$ cat config.mk
export PLATFORM = asap7
export DESIGN_NAME = pc_next_gen
export DESIGN_NICKNAME = d
export VERILOG_FILES = /design/src/rtl/pc_next_gen.sv
export SDC_FILE = /design/constraint.sdc
export NUM_CORES = 1
export LEC_CHECK = 0
export BUFFER_PORTS_ARGS = -buffer_cell BUFx2_ASAP7_75t_R
export CAP_MARGIN = 30
export CORE_UTILIZATION = 45
export CORNER = TC
export DETAILED_ROUTE_END_ITERATION = 10
export GPL_TIMING_DRIVEN = 0
export PLACE_DENSITY = 0.75
export SYNTH_ARGS = -nofsm -noshare
export SYNTH_HDL_FRONTEND = slang
export SYNTH_SLANG_ARGS = --single-unit
$ cat constraint.sdc
# times in ps, capacitances in fF
create_clock -name Clk -period 289 [get_ports Clk]
set_input_delay 57.8 -clock Clk [delete_from_list [all_inputs] [get_ports Clk]]
set_output_delay 57.8 -clock Clk [all_outputs]
set_load 1 [all_outputs]
$ cat src/rtl/pc_next_gen.sv
// pc_next_gen: IF-stage next-address generator.
// Chooses between hold, live redirect, buffered redirect and sequential
// increment; buffers a redirect seen while fetch is frozen and raises a
// timed IF/ID flush after every redirect that actually reaches the PC.
//
// Handshake note: there is no valid/ready pair on this block. A redirect
// request (BranchTaken/Jump) is a single-cycle pulse and is consumed on the
// edge where it is sampled: applied when fetch is not frozen, otherwise
// captured into the pending register. Fetch advances only when
// ImemReady=1 and Stall=0.
module pc_next_gen #(
  parameter logic [31:0] RESET_VECTOR = 32'h0000_0000,
  parameter int unsigned FLUSH_CYCLES = 2,
  parameter int unsigned PC_STEP      = 4
) (
  input  logic        Clk,
  input  logic        Reset,
  input  logic [31:0] PCResult,
  input  logic        Stall,
  input  logic        ImemReady,
  input  logic        BranchTaken,
  input  logic [31:0] BranchTarget,
  input  logic        Jump,
  input  logic [31:0] JumpTarget,
  output logic [31:0] Address,
  output logic        Flush,
  output logic        RedirectPending,
  output logic        MisalignErr,
  output logic [1:0]  dbg_state
);

  localparam logic [2:0]  FLUSH_LOAD = 3'(FLUSH_CYCLES);
  localparam logic [31:0] STEP       = 32'(PC_STEP);

  // Pending-redirect FSM. Flushing is tracked by flush_cnt, orthogonal to it.
  typedef enum logic {
    RUN       = 1'b0,
    HOLD_PEND = 1'b1
  } pend_state_t;

  pend_state_t state;
  pend_state_t state_nxt;

  logic [31:0] pend_target;
  logic        pend_is_branch;
  logic [2:0]  flush_cnt;
  logic        mis_flag;

  logic        freeze;
  logic        req_valid;
  logic        req_is_branch;
  logic [31:0] req_raw;
  logic [31:0] req_target;
  logic        req_misalign;

  logic        pend_load;
  logic        apply;
  logic        set_mis;

  // Decode the incoming request: branch wins over jump, low bits dropped.
  always_comb begin
    freeze        = Stall | ~ImemReady;
    req_valid     = BranchTaken | Jump;
    req_is_branch = BranchTaken;
    req_raw       = BranchTaken ? BranchTarget : JumpTarget;
    req_target    = {req_raw[31:2], 2'b00};
    req_misalign  = req_valid & (req_raw[1:0] != 2'b00);
  end

  // Next-state logic: decide whether to capture, apply or keep waiting.
  always_comb begin
    state_nxt = state;
    pend_load = 1'b0;
    apply     = 1'b0;
    case (state)
      RUN: begin
        if (req_valid && freeze) begin
          pend_load = 1'b1;
          state_nxt = HOLD_PEND;
        end else if (req_valid) begin
          apply = 1'b1;
        end
      end
      HOLD_PEND: begin
        if (!freeze) begin
          // Either the live request or the buffered one goes out; a live
          // request simply replaces the buffered target.
          apply     = 1'b1;
          state_nxt = RUN;
        end else if (req_valid && (req_is_branch || !pend_is_branch)) begin
          // A branch replaces anything; a jump never replaces a branch.
          pend_load = 1'b1;
        end
      end
      default: state_nxt = RUN;
    endcase
    set_mis = req_misalign & (pend_load | (apply & req_valid));
  end

  // Address mux in strict priority: reset, hold, live, pending, sequential.
  always_comb begin
    Address = PCResult + STEP;
    if (!Reset) begin
      Address = RESET_VECTOR;
    end else if (freeze) begin
      Address = PCResult;
    end else if (req_valid) begin
      Address = req_target;
    end else if (state == HOLD_PEND) begin
      Address = pend_target;
    end
  end

  // FSM state register.
  always_ff @(posedge Clk or negedge Reset) begin
    if (!Reset) begin
      state <= RUN;
    end else begin
      state <= state_nxt;
    end
  end

  // Pending redirect storage, written only when a request is captured.
  always_ff @(posedge Clk or negedge Reset) begin
    if (!Reset) begin
      pend_target    <= 32'h0;
      pend_is_branch <= 1'b0;
    end else if (pend_load) begin
      pend_target    <= req_target;
      pend_is_branch <= req_is_branch;
    end
  end

  // Flush countdown: reload on every applied redirect, else count to zero.
  always_ff @(posedge Clk or negedge Reset) begin
    if (!Reset) begin
      flush_cnt <= 3'd0;
    end else if (apply) begin
      flush_cnt <= FLUSH_LOAD;
    end else if (flush_cnt != 3'd0) begin
      flush_cnt <= flush_cnt - 3'd1;
    end
  end

  // Sticky misalignment flag, cleared only by reset.
  always_ff @(posedge Clk or negedge Reset) begin
    if (!Reset) begin
      mis_flag <= 1'b0;
    end else if (set_mis) begin
      mis_flag <= 1'b1;
    end
  end

  // Status outputs; dbg_state = {flushing, holding a pending redirect}.
  always_comb begin
    Flush           = (flush_cnt != 3'd0);
    RedirectPending = (state == HOLD_PEND);
    MisalignErr     = mis_flag;
    dbg_state       = {Flush, RedirectPending};
  end

endmodule

==> results of run 1 <==
[area by class of cell]
type                    instances  area (sq um)  area share (%)
multi-input cells             375          41.1            52.4
repair buffers                162          14.1            18.0
flip-flops and latches         36          13.6            17.4
plain buffers                  36          3.94            5.02
well taps                      82          2.39            3.05
tie cells                      36          1.57            2.01
inverters                      18         0.860            1.10
clock buffers                   7         0.787            1.00
[routing by layer]
metal,GRT usage [%],share of wire [%]
M2,28.2,34
M3,26.0,48
M4,4.25,14
M5,4.15,4.7
M6,0,0.053
M7,0,0
[registers in the layout, indices dropped and copies added, names as in the netlist]
name / flops
MisalignErr: 1
RedirectPending: 1
flush_cnt: 3
pend_is_branch: 1
pend_target: 30
[repair_timing]
item / 4_1_cts / 5_1_grt
endpoints found under the hold margin: 0 / 0
pin swaps: 31 / 8
gates resized for setup: 82 / 32
setup buffers: 14 / 7
cloned: 3 / 2
endpoints found under the setup margin: 49 / 64
hold buffers: 0 / 0
[power breakdown]
| part | internal, uW | total (uW) | switching (uW) | leakage (uW) |
|---|---|---|---|---|
| combinational | 154 | 279 | 125 | 0.0562 |
| clock | 49.2 | 103 | 53.8 | 0.000972 |
| sequential | 161 | 186 | 25.5 | 0.00661 |
| total | 364 | 568 | 204 | 0.0638 |
[cell usage after synthesis (all sizes together)]
cell type,instances,area (sq um)
AND5,8,1.63
AO22,6,0.787
AND3,25,2.43
OA211,21,2.45
OR3,13,1.14
OA21,59,6.02
XOR2,12,2.00
OAI21,9,1.05
NAND2,47,4.11
AND4,18,1.90
NOR2,6,0.525
OA22,1,0.146
OR2,2,0.175
BUF,39,2.99
DFFASRHQN,36,13.6
XNOR2,9,1.46
AO221,4,0.583
AOI211,5,0.875
AOI21,17,1.98
AO21,71,6.24
TIEHI,1,0.0437
INV,18,0.787
AND2,42,3.67
[per-stage QoR]
stage               hold WS, ps  utilization, %  std cells
global placement           68.0            57.5        722
detailed placement         68.5            57.5        722
CTS                        17.6            61.5        745
global route               16.9            63.3        752
floorplan                  36.6               -        504
finish                     14.7            63.3        752
[path summary, 6_finish.rpt]
kind	from	end	slack, ps	cells past startpoint
hold reg to reg	MisalignErr	MisalignErr	68	2
setup / recovery	RedirectPending	Address[31]	-66	6
hold / removal	Reset	pend_target[29]	15	1
max in group asynchronous	Reset	pend_target[18]	240	1
min in group Clk	JumpTarget[17]	pend_target[17]	41	3
setup reg to reg	RedirectPending	pend_target[28]	-14	10
[logic make-up after synthesis]
family	after synthesis	share of synthesized area, %
AO/OA/AOI/OAI	193	35.5
buffers and inverters	57	6.67
flip-flops	36	24.1
other	1	0.0772
XOR/XNOR	21	6.10
AND/OR/NAND/NOR	161	27.5
==> flow_summary.ini, run 1 <==
[timing]
finalMaxSlewViolations = 0
fin_crit_ps = 355
slew_headroom_pct = 63.7
tns_ps = -1985
final.setup_skew_ps = 3.22
grt_setup_unrepaired = true
worst_slew_pin_slew_ps = 116
final-setup-viol-count = 60
finalHoldViolCount = 0
max_freq_ghz = 2.82
fin_ws_ps = -65.6
timing.final.crit_share_pct = 123

[detailed_routing]
via_per_inst = 7.59
wl_microns = 1880
post_drt_wl_per_cell_microns = 2.50
vias = 5711
wirelength_m2_microns = 629
first_iter_violations = 110
dr.pass1.iters = 4
dr_wl_m4_microns = 257
route.detailed.drc = 0
wl_m3_microns = 901
drtAntennaViolNets = 0

[global_routing]
overflow = 0
grt_usage_pct = 12.8
grt_pass1_vias = 5385
grt_pass1_wl_microns = 2820
grt_max_degree = 43

[hold_path]
hold_path_class = in -> async

[clock_network]
cts_buffers = 5
cts_tree = done
clock_path_buffers = 2
clock_latency_ps = 58
h-tree-depth = 2
path_clk_slew_ps = 23
ctsRootBufferMaster = BUFx4
clock_sinks = 36

[floorplanning]
ioPinCount = 139
rows = 41
design.core.area_sq_um = 124
die_w_microns = 13.2
die_h_microns = 13.2
dieArea_sq_um = 175
initial_utilization_pct = 45.8

[critical_path]
endpoint_kind = output pin
crit_top_cell = OA211x2
crit_chain = BUFx6f, OR3x1, OA211x2, AO21x1, OA211x2, BUFx3
cp_num_buf_inv = 2
cp-start-kind = register
cp_slowest_stage_delay_ps = 68
crit_arrival_ps = 297
crit_slowest_cell = DFFASRHQNx1
critical_path_class = reg -> out
worstPathRequired_ps = 231
cp_top_family = compound AO/OA/AOI/OAI gates
cp_max_fo = 5

[finish]
n_antenna_cell = 0
final_common_cell = BUFx2
stdcell_area_sq_um = 78.4
final_cell_mix = 136 x BUFx2, 69 x AO21x1, 59 x OA21x2
nNetsFinal = 772
nFillCells = 691
syn_to_final_growth_pct = 38.4
drive_gt1_share_pct = 57.6

[synthesis]
synth_cell_types = 33
syn_avg_cell_area_sq_um = 0.121
synth_cells = 469
ys_seq_area_share_pct = 24.1
yosys_warnings = 1
syn-cell-area_sq_um = 56.6
ys_ff_latch = 36

[placement]
globalplace.congestion = 0.595
place_area_sq_um = 71.1
place.detailed.hpwl_microns = 1370
pre_cts_ws_ps = -90.4
port_buffers = 136

[power_and_ir_drop]
total_leakage_power_uw = 0.0638
ir_drop_uv = 3580
power_uw = 568
power_density_nw_per_um2 = 7250

[outcome]
violations = negative setup slack
status = finished, violations left

[run]
drv_cap = 0
No activity file was read; power rests on OpenSTA's default activity.
==> inputs of run 2 (changes only) <==
BUFFER_PORTS_ARGS = -buffer_cell BUFx4_ASAP7_75t_R   (was -buffer_cell BUFx2_ASAP7_75t_R)
==> flow_summary.ini, run 2 (same netlist as run 1, synthesis figures left out) <==
[timing]
finalMaxSlewViolations = 0
fin_ws_ps = -72.5
finalHoldViolCount = 0
slew_headroom_pct = 66.4
tns_ps = -1974
worst_slew_pin_slew_ps = 108
final.setup_skew_ps = 3.03
fin_crit_ps = 361
final-setup-viol-count = 34
timing.final.crit_share_pct = 125
max_freq_ghz = 2.77
grt_setup_unrepaired = true

[clock_network]
cts_buffers = 5
ctsRootBufferMaster = BUFx4
cts_tree = done
clock_latency_ps = 58
path_clk_slew_ps = 27
clock_sinks = 36
h-tree-depth = 2
clock_path_buffers = 2

[global_routing]
grt_pass1_wl_microns = 2780
grt_usage_pct = 12.6
grt_max_degree = 43
grt_pass1_vias = 5281
overflow = 0

[critical_path]
cp-start-kind = register
worstPathRequired_ps = 231
r2r_slack_ps = 6
cp_num_buf_inv = 3
crit_chain = BUFx6f, INVx8, NAND2x1, OA211x2, OR3x1, OA211x2, BUFx6f
crit_slowest_cell = DFFASRHQNx1
crit_arrival_ps = 304
critical_path_class = reg -> out
endpoint_kind = output pin
cp_top_family = compound AO/OA/AOI/OAI gates
cp_slowest_stage_delay_ps = 71
cp_max_fo = 8

[detailed_routing]
vias = 5739
route.detailed.drc = 0
first_iter_violations = 111
via_per_inst = 7.64
drtAntennaViolNets = 0
dr.pass1.iters = 4
wl_microns = 1870
post_drt_wl_per_cell_microns = 2.49

[finish]
largest_reg_flops = 30
regMostFlops = pend_target
final_common_cell = BUFx4
final_cell_mix = 113 x BUFx4, 69 x AO21x1, 59 x OA21x2
stdcell_area_sq_um = 81.7
reg_top3 = pend_target (30), flush_cnt (3)
nNetsFinal = 770
drive_gt1_share_pct = 55.2
n_antenna_cell = 0
fin_cells = 751
syn_to_final_growth_pct = 44.2

[placement]
port_buffers = 136
globalplace.congestion = 0.591
place.detailed.hpwl_microns = 1380
dp.cells = 722
place_area_sq_um = 75.1

[floorplanning]
die_h_microns = 13.2
design.core.area_sq_um = 124
rows = 41
initial_utilization_pct = 45.8
ioPinCount = 139
dieArea_sq_um = 175
die_w_microns = 13.2

[power_and_ir_drop]
power_uw = 574
ir_drop_uv = 4930
total_leakage_power_uw = 0.0711
power_density_nw_per_um2 = 7030

[hold_path]
hold_path_class = in -> async

[outcome]
violations = negative setup slack
status = finished, violations left

[run]
drv_cap = 0
-- run 2: layout make-up --
class / instances / area [sq um]
fillers: 686 / 42.1
multi-input cells: 375 / 40.1
repair buffers: 157 / 17.4
flip-flops and latches: 36 / 13.6
plain buffers: 39 / 4.88
well taps: 82 / 2.39
tie cells: 36 / 1.57
inverters: 18 / 0.889
clock buffers: 5 / 0.510
clock inverters: 3 / 0.277
-- run 2: per-stage QoR --
step                util, %  hold WS, ps  setup slack (ps)
global route           66.0         14.2             -79.3
finish                 66.0         12.8             -72.5
detailed placement     60.7         67.7             -72.9
global placement       60.7         68.1             -72.6
CTS                    64.0         15.7             -70.3
floorplan                 -         36.6             -10.5
-- run 2: final timing paths --
kind | cells after the start | start | endpoint
setup / recovery | 7 | RedirectPending | Address[3]
hold / removal | 1 | Reset | flush_cnt[2]
setup reg to reg | 9 | RedirectPending | pend_target[10]
hold reg to reg | 2 | MisalignErr | MisalignErr
max in group asynchronous | 1 | Reset | pend_target[5]
min in group Clk | 3 | JumpTarget[17] | pend_target[17]
-- run 2: layer usage --
layer	vias to the layer above	routed length, microns	part of all wire [%]	track usage [%]
M1	2033	-	-	-
M2	3070	642	34	29.0
M3	543	891	48	25.7
M4	93	256	14	3.39
M5	0	83	4.4	3.68
M6	0	0	0	0
M7	-	0	0	0
-- run 2: power breakdown --
| group | leakage [uW] | switching [uW] | total [uW] | internal (uW) |
|---|---|---|---|---|
| Sequential | 0.00661 | 20.4 | 181 | 160 |
| Combinational | 0.0636 | 123 | 294 | 171 |
| Clock | 0.000929 | 62.5 | 99.5 | 37.0 |
-- run 2: timing repair --
action                                  4_1_cts  5_1_grt
hold buffers                                  0        0
pin swaps                                    34       19
gates resized for setup                      80       31
gates cloned                                  1        0
setup buffers                                 9       11
endpoints found under the setup margin       45       65
==> inputs of run 3 (changes only) <==
TNS_END_PERCENT = 30   (was not set)
==> flow_summary.ini, run 3 (same netlist as run 1, synthesis figures left out) <==
[floorplanning]
die_w_microns = 13.2
dieArea_sq_um = 175
rows = 41
die_h_microns = 13.2
design.core.area_sq_um = 124
ioPinCount = 139
initial_utilization_pct = 45.8

[timing]
slew_headroom_pct = 59.8
holdWs_ps = 8.72
final.setup_skew_ps = 2.85
timing.final.crit_share_pct = 125
fin_crit_ps = 362
fin_ws_ps = -72.6
final-setup-viol-count = 34
finalMaxSlewViolations = 0
grt_setup_unrepaired = true
finalHoldViolCount = 0
max_freq_ghz = 2.77
worst_slew_pin_slew_ps = 129
tns_ps = -1973

[clock_network]
clock_path_buffers = 2
path_clk_slew_ps = 23
clock_sinks = 36
ctsRootBufferMaster = BUFx4
cts_tree = done
h-tree-depth = 2
cts_buffers = 5
clock_latency_ps = 57

[critical_path]
worstPathRequired_ps = 231
cp_max_fo = 7
crit_arrival_ps = 304
endpoint_kind = output pin
critical_path_class = reg -> out
cp-start-kind = register

[power_and_ir_drop]
clkPwrFrac_pct = 19.0
comb_power_share_pct = 48.8
ir_drop_uv = 4340
total_leakage_power_uw = 0.0662
swShare_pct = 34.0
p_int_uw = 371
p_seq_share_pct = 32.2
power_uw = 563
switchingPower_uw = 192
power_density_nw_per_um2 = 7130

[placement]
globalplace.congestion = 0.594
port_buffers = 136
place.detailed.hpwl_microns = 1370

[detailed_routing]
drtAntennaViolNets = 0
vias = 5551
dr.pass1.iters = 4
dr_wl_m4_microns = 253
wl_m3_microns = 871
first_iter_violations = 131
post_drt_wl_per_cell_microns = 2.45
wirelength_m2_microns = 630
wl_microns = 1820
route.detailed.drc = 0
via_per_inst = 7.48

[finish]
drive_gt1_share_pct = 54.1
post-route-util_pct = 63.8
nFillCells = 710
syn_to_final_growth_pct = 39.4
final_cell_mix = 120 x BUFx4, 69 x AO21x1, 59 x OA21x2
largest_reg_flops = 30
n_antenna_cell = 0
reg_top3 = pend_target (30), flush_cnt (3)
final_common_cell = BUFx4
regMostFlops = pend_target
nNetsFinal = 762

[hold_path]
hold_path_class = in -> async

[global_routing]
grt_pass1_wl_microns = 2760
grt_max_degree = 43
overflow = 0
grt_usage_pct = 12.5
grt_pass1_vias = 5219

[outcome]
status = finished, violations left
violations = negative setup slack

[run]
drv_cap = 0
-- run 3: changes by cell type in the layout (fill, tap and decap cells not counted), sizes merged --
cell  delta
AND5     +1
INV      -3
BUF      -7
-- run 3: power groups by stage --
stage | Sequential (uW) | Combinational, uW | Clock (uW)
4_1_cts | 181 | 268 | 107
3_3_place_gp | 184 | 255 | 0
5_1_grt | 183 | 285 | 110
2_1_floorplan | 182 | 165 | 0
6_report | 181 | 275 | 107
3_5_place_dp | 184 | 257 | 0
-- run 3: path summary, 6_finish.rpt --
| check | to | slack [ps] | depth (start not counted) | startpoint |
|---|---|---|---|---|
| worst max-delay path | Address[3] | -73 | 7 | RedirectPending |
| worst min-delay path | flush_cnt[2] | 9 | 1 | Reset |
| worst max register to register | pend_target[6] | 6 | 9 | RedirectPending |
| worst min register to register | MisalignErr | 68 | 2 | MisalignErr |
| max in group asynchronous | pend_target[6] | 238 | 1 | Reset |
| min in group Clk | pend_target[19] | 48 | 3 | JumpTarget[19] |
-- run 3: metrics by stage --
step | area, sq um | instances | setup WS, ps
2_1_floorplan | 58.5 | 504 | -10.7
3_3_place_gp | 74.7 | 722 | -68.2
3_5_place_dp | 74.7 | 722 | -69.3
4_1_cts | 78.1 | 737 | -69.9
5_1_grt | 79.0 | 742 | -78.7
6_report | 79.0 | 742 | -72.6
-- run 3: repair_timing --
item	CTS	global route
cloned	2	0
gates resized for setup	54	18
pin swaps	24	15
setup buffers	6	5
setup endpoints to repair	38	64
hold buffers	0	0
hold endpoints to repair	0	0
-- run 3: area by class of cell --
class                      count  area (sq um)  area share [%]
buffer                        39          3.94            4.99
clock buffer                   7         0.860            1.09
inverter                      18         0.860            1.09
multi-input combinational    376          40.1            50.7
sequential                    36          13.6            17.3
tap                           82          2.39            3.03
tie                           36          1.57            1.99
timing repair buffer         148          15.6            19.8
-- run 3: critical path: stages, from the launching register on --
cell         delay [ps]
DFFASRHQNx1          70
BUFx6f               29
INVx6                14
NAND2x1              10
OA211x2              35
OR3x1                29
OA211x2              38
BUFx6f               19
-- run 3: layer usage --
layer	up-vias	GRT usage, %	part of all wire (%)
M7	-	0	0
M6	0	0	0
M5	0	3.35	3.6
M4	74	4.43	14
M3	508	25.0	48
M2	2951	28.6	35
M1	2018	-	-
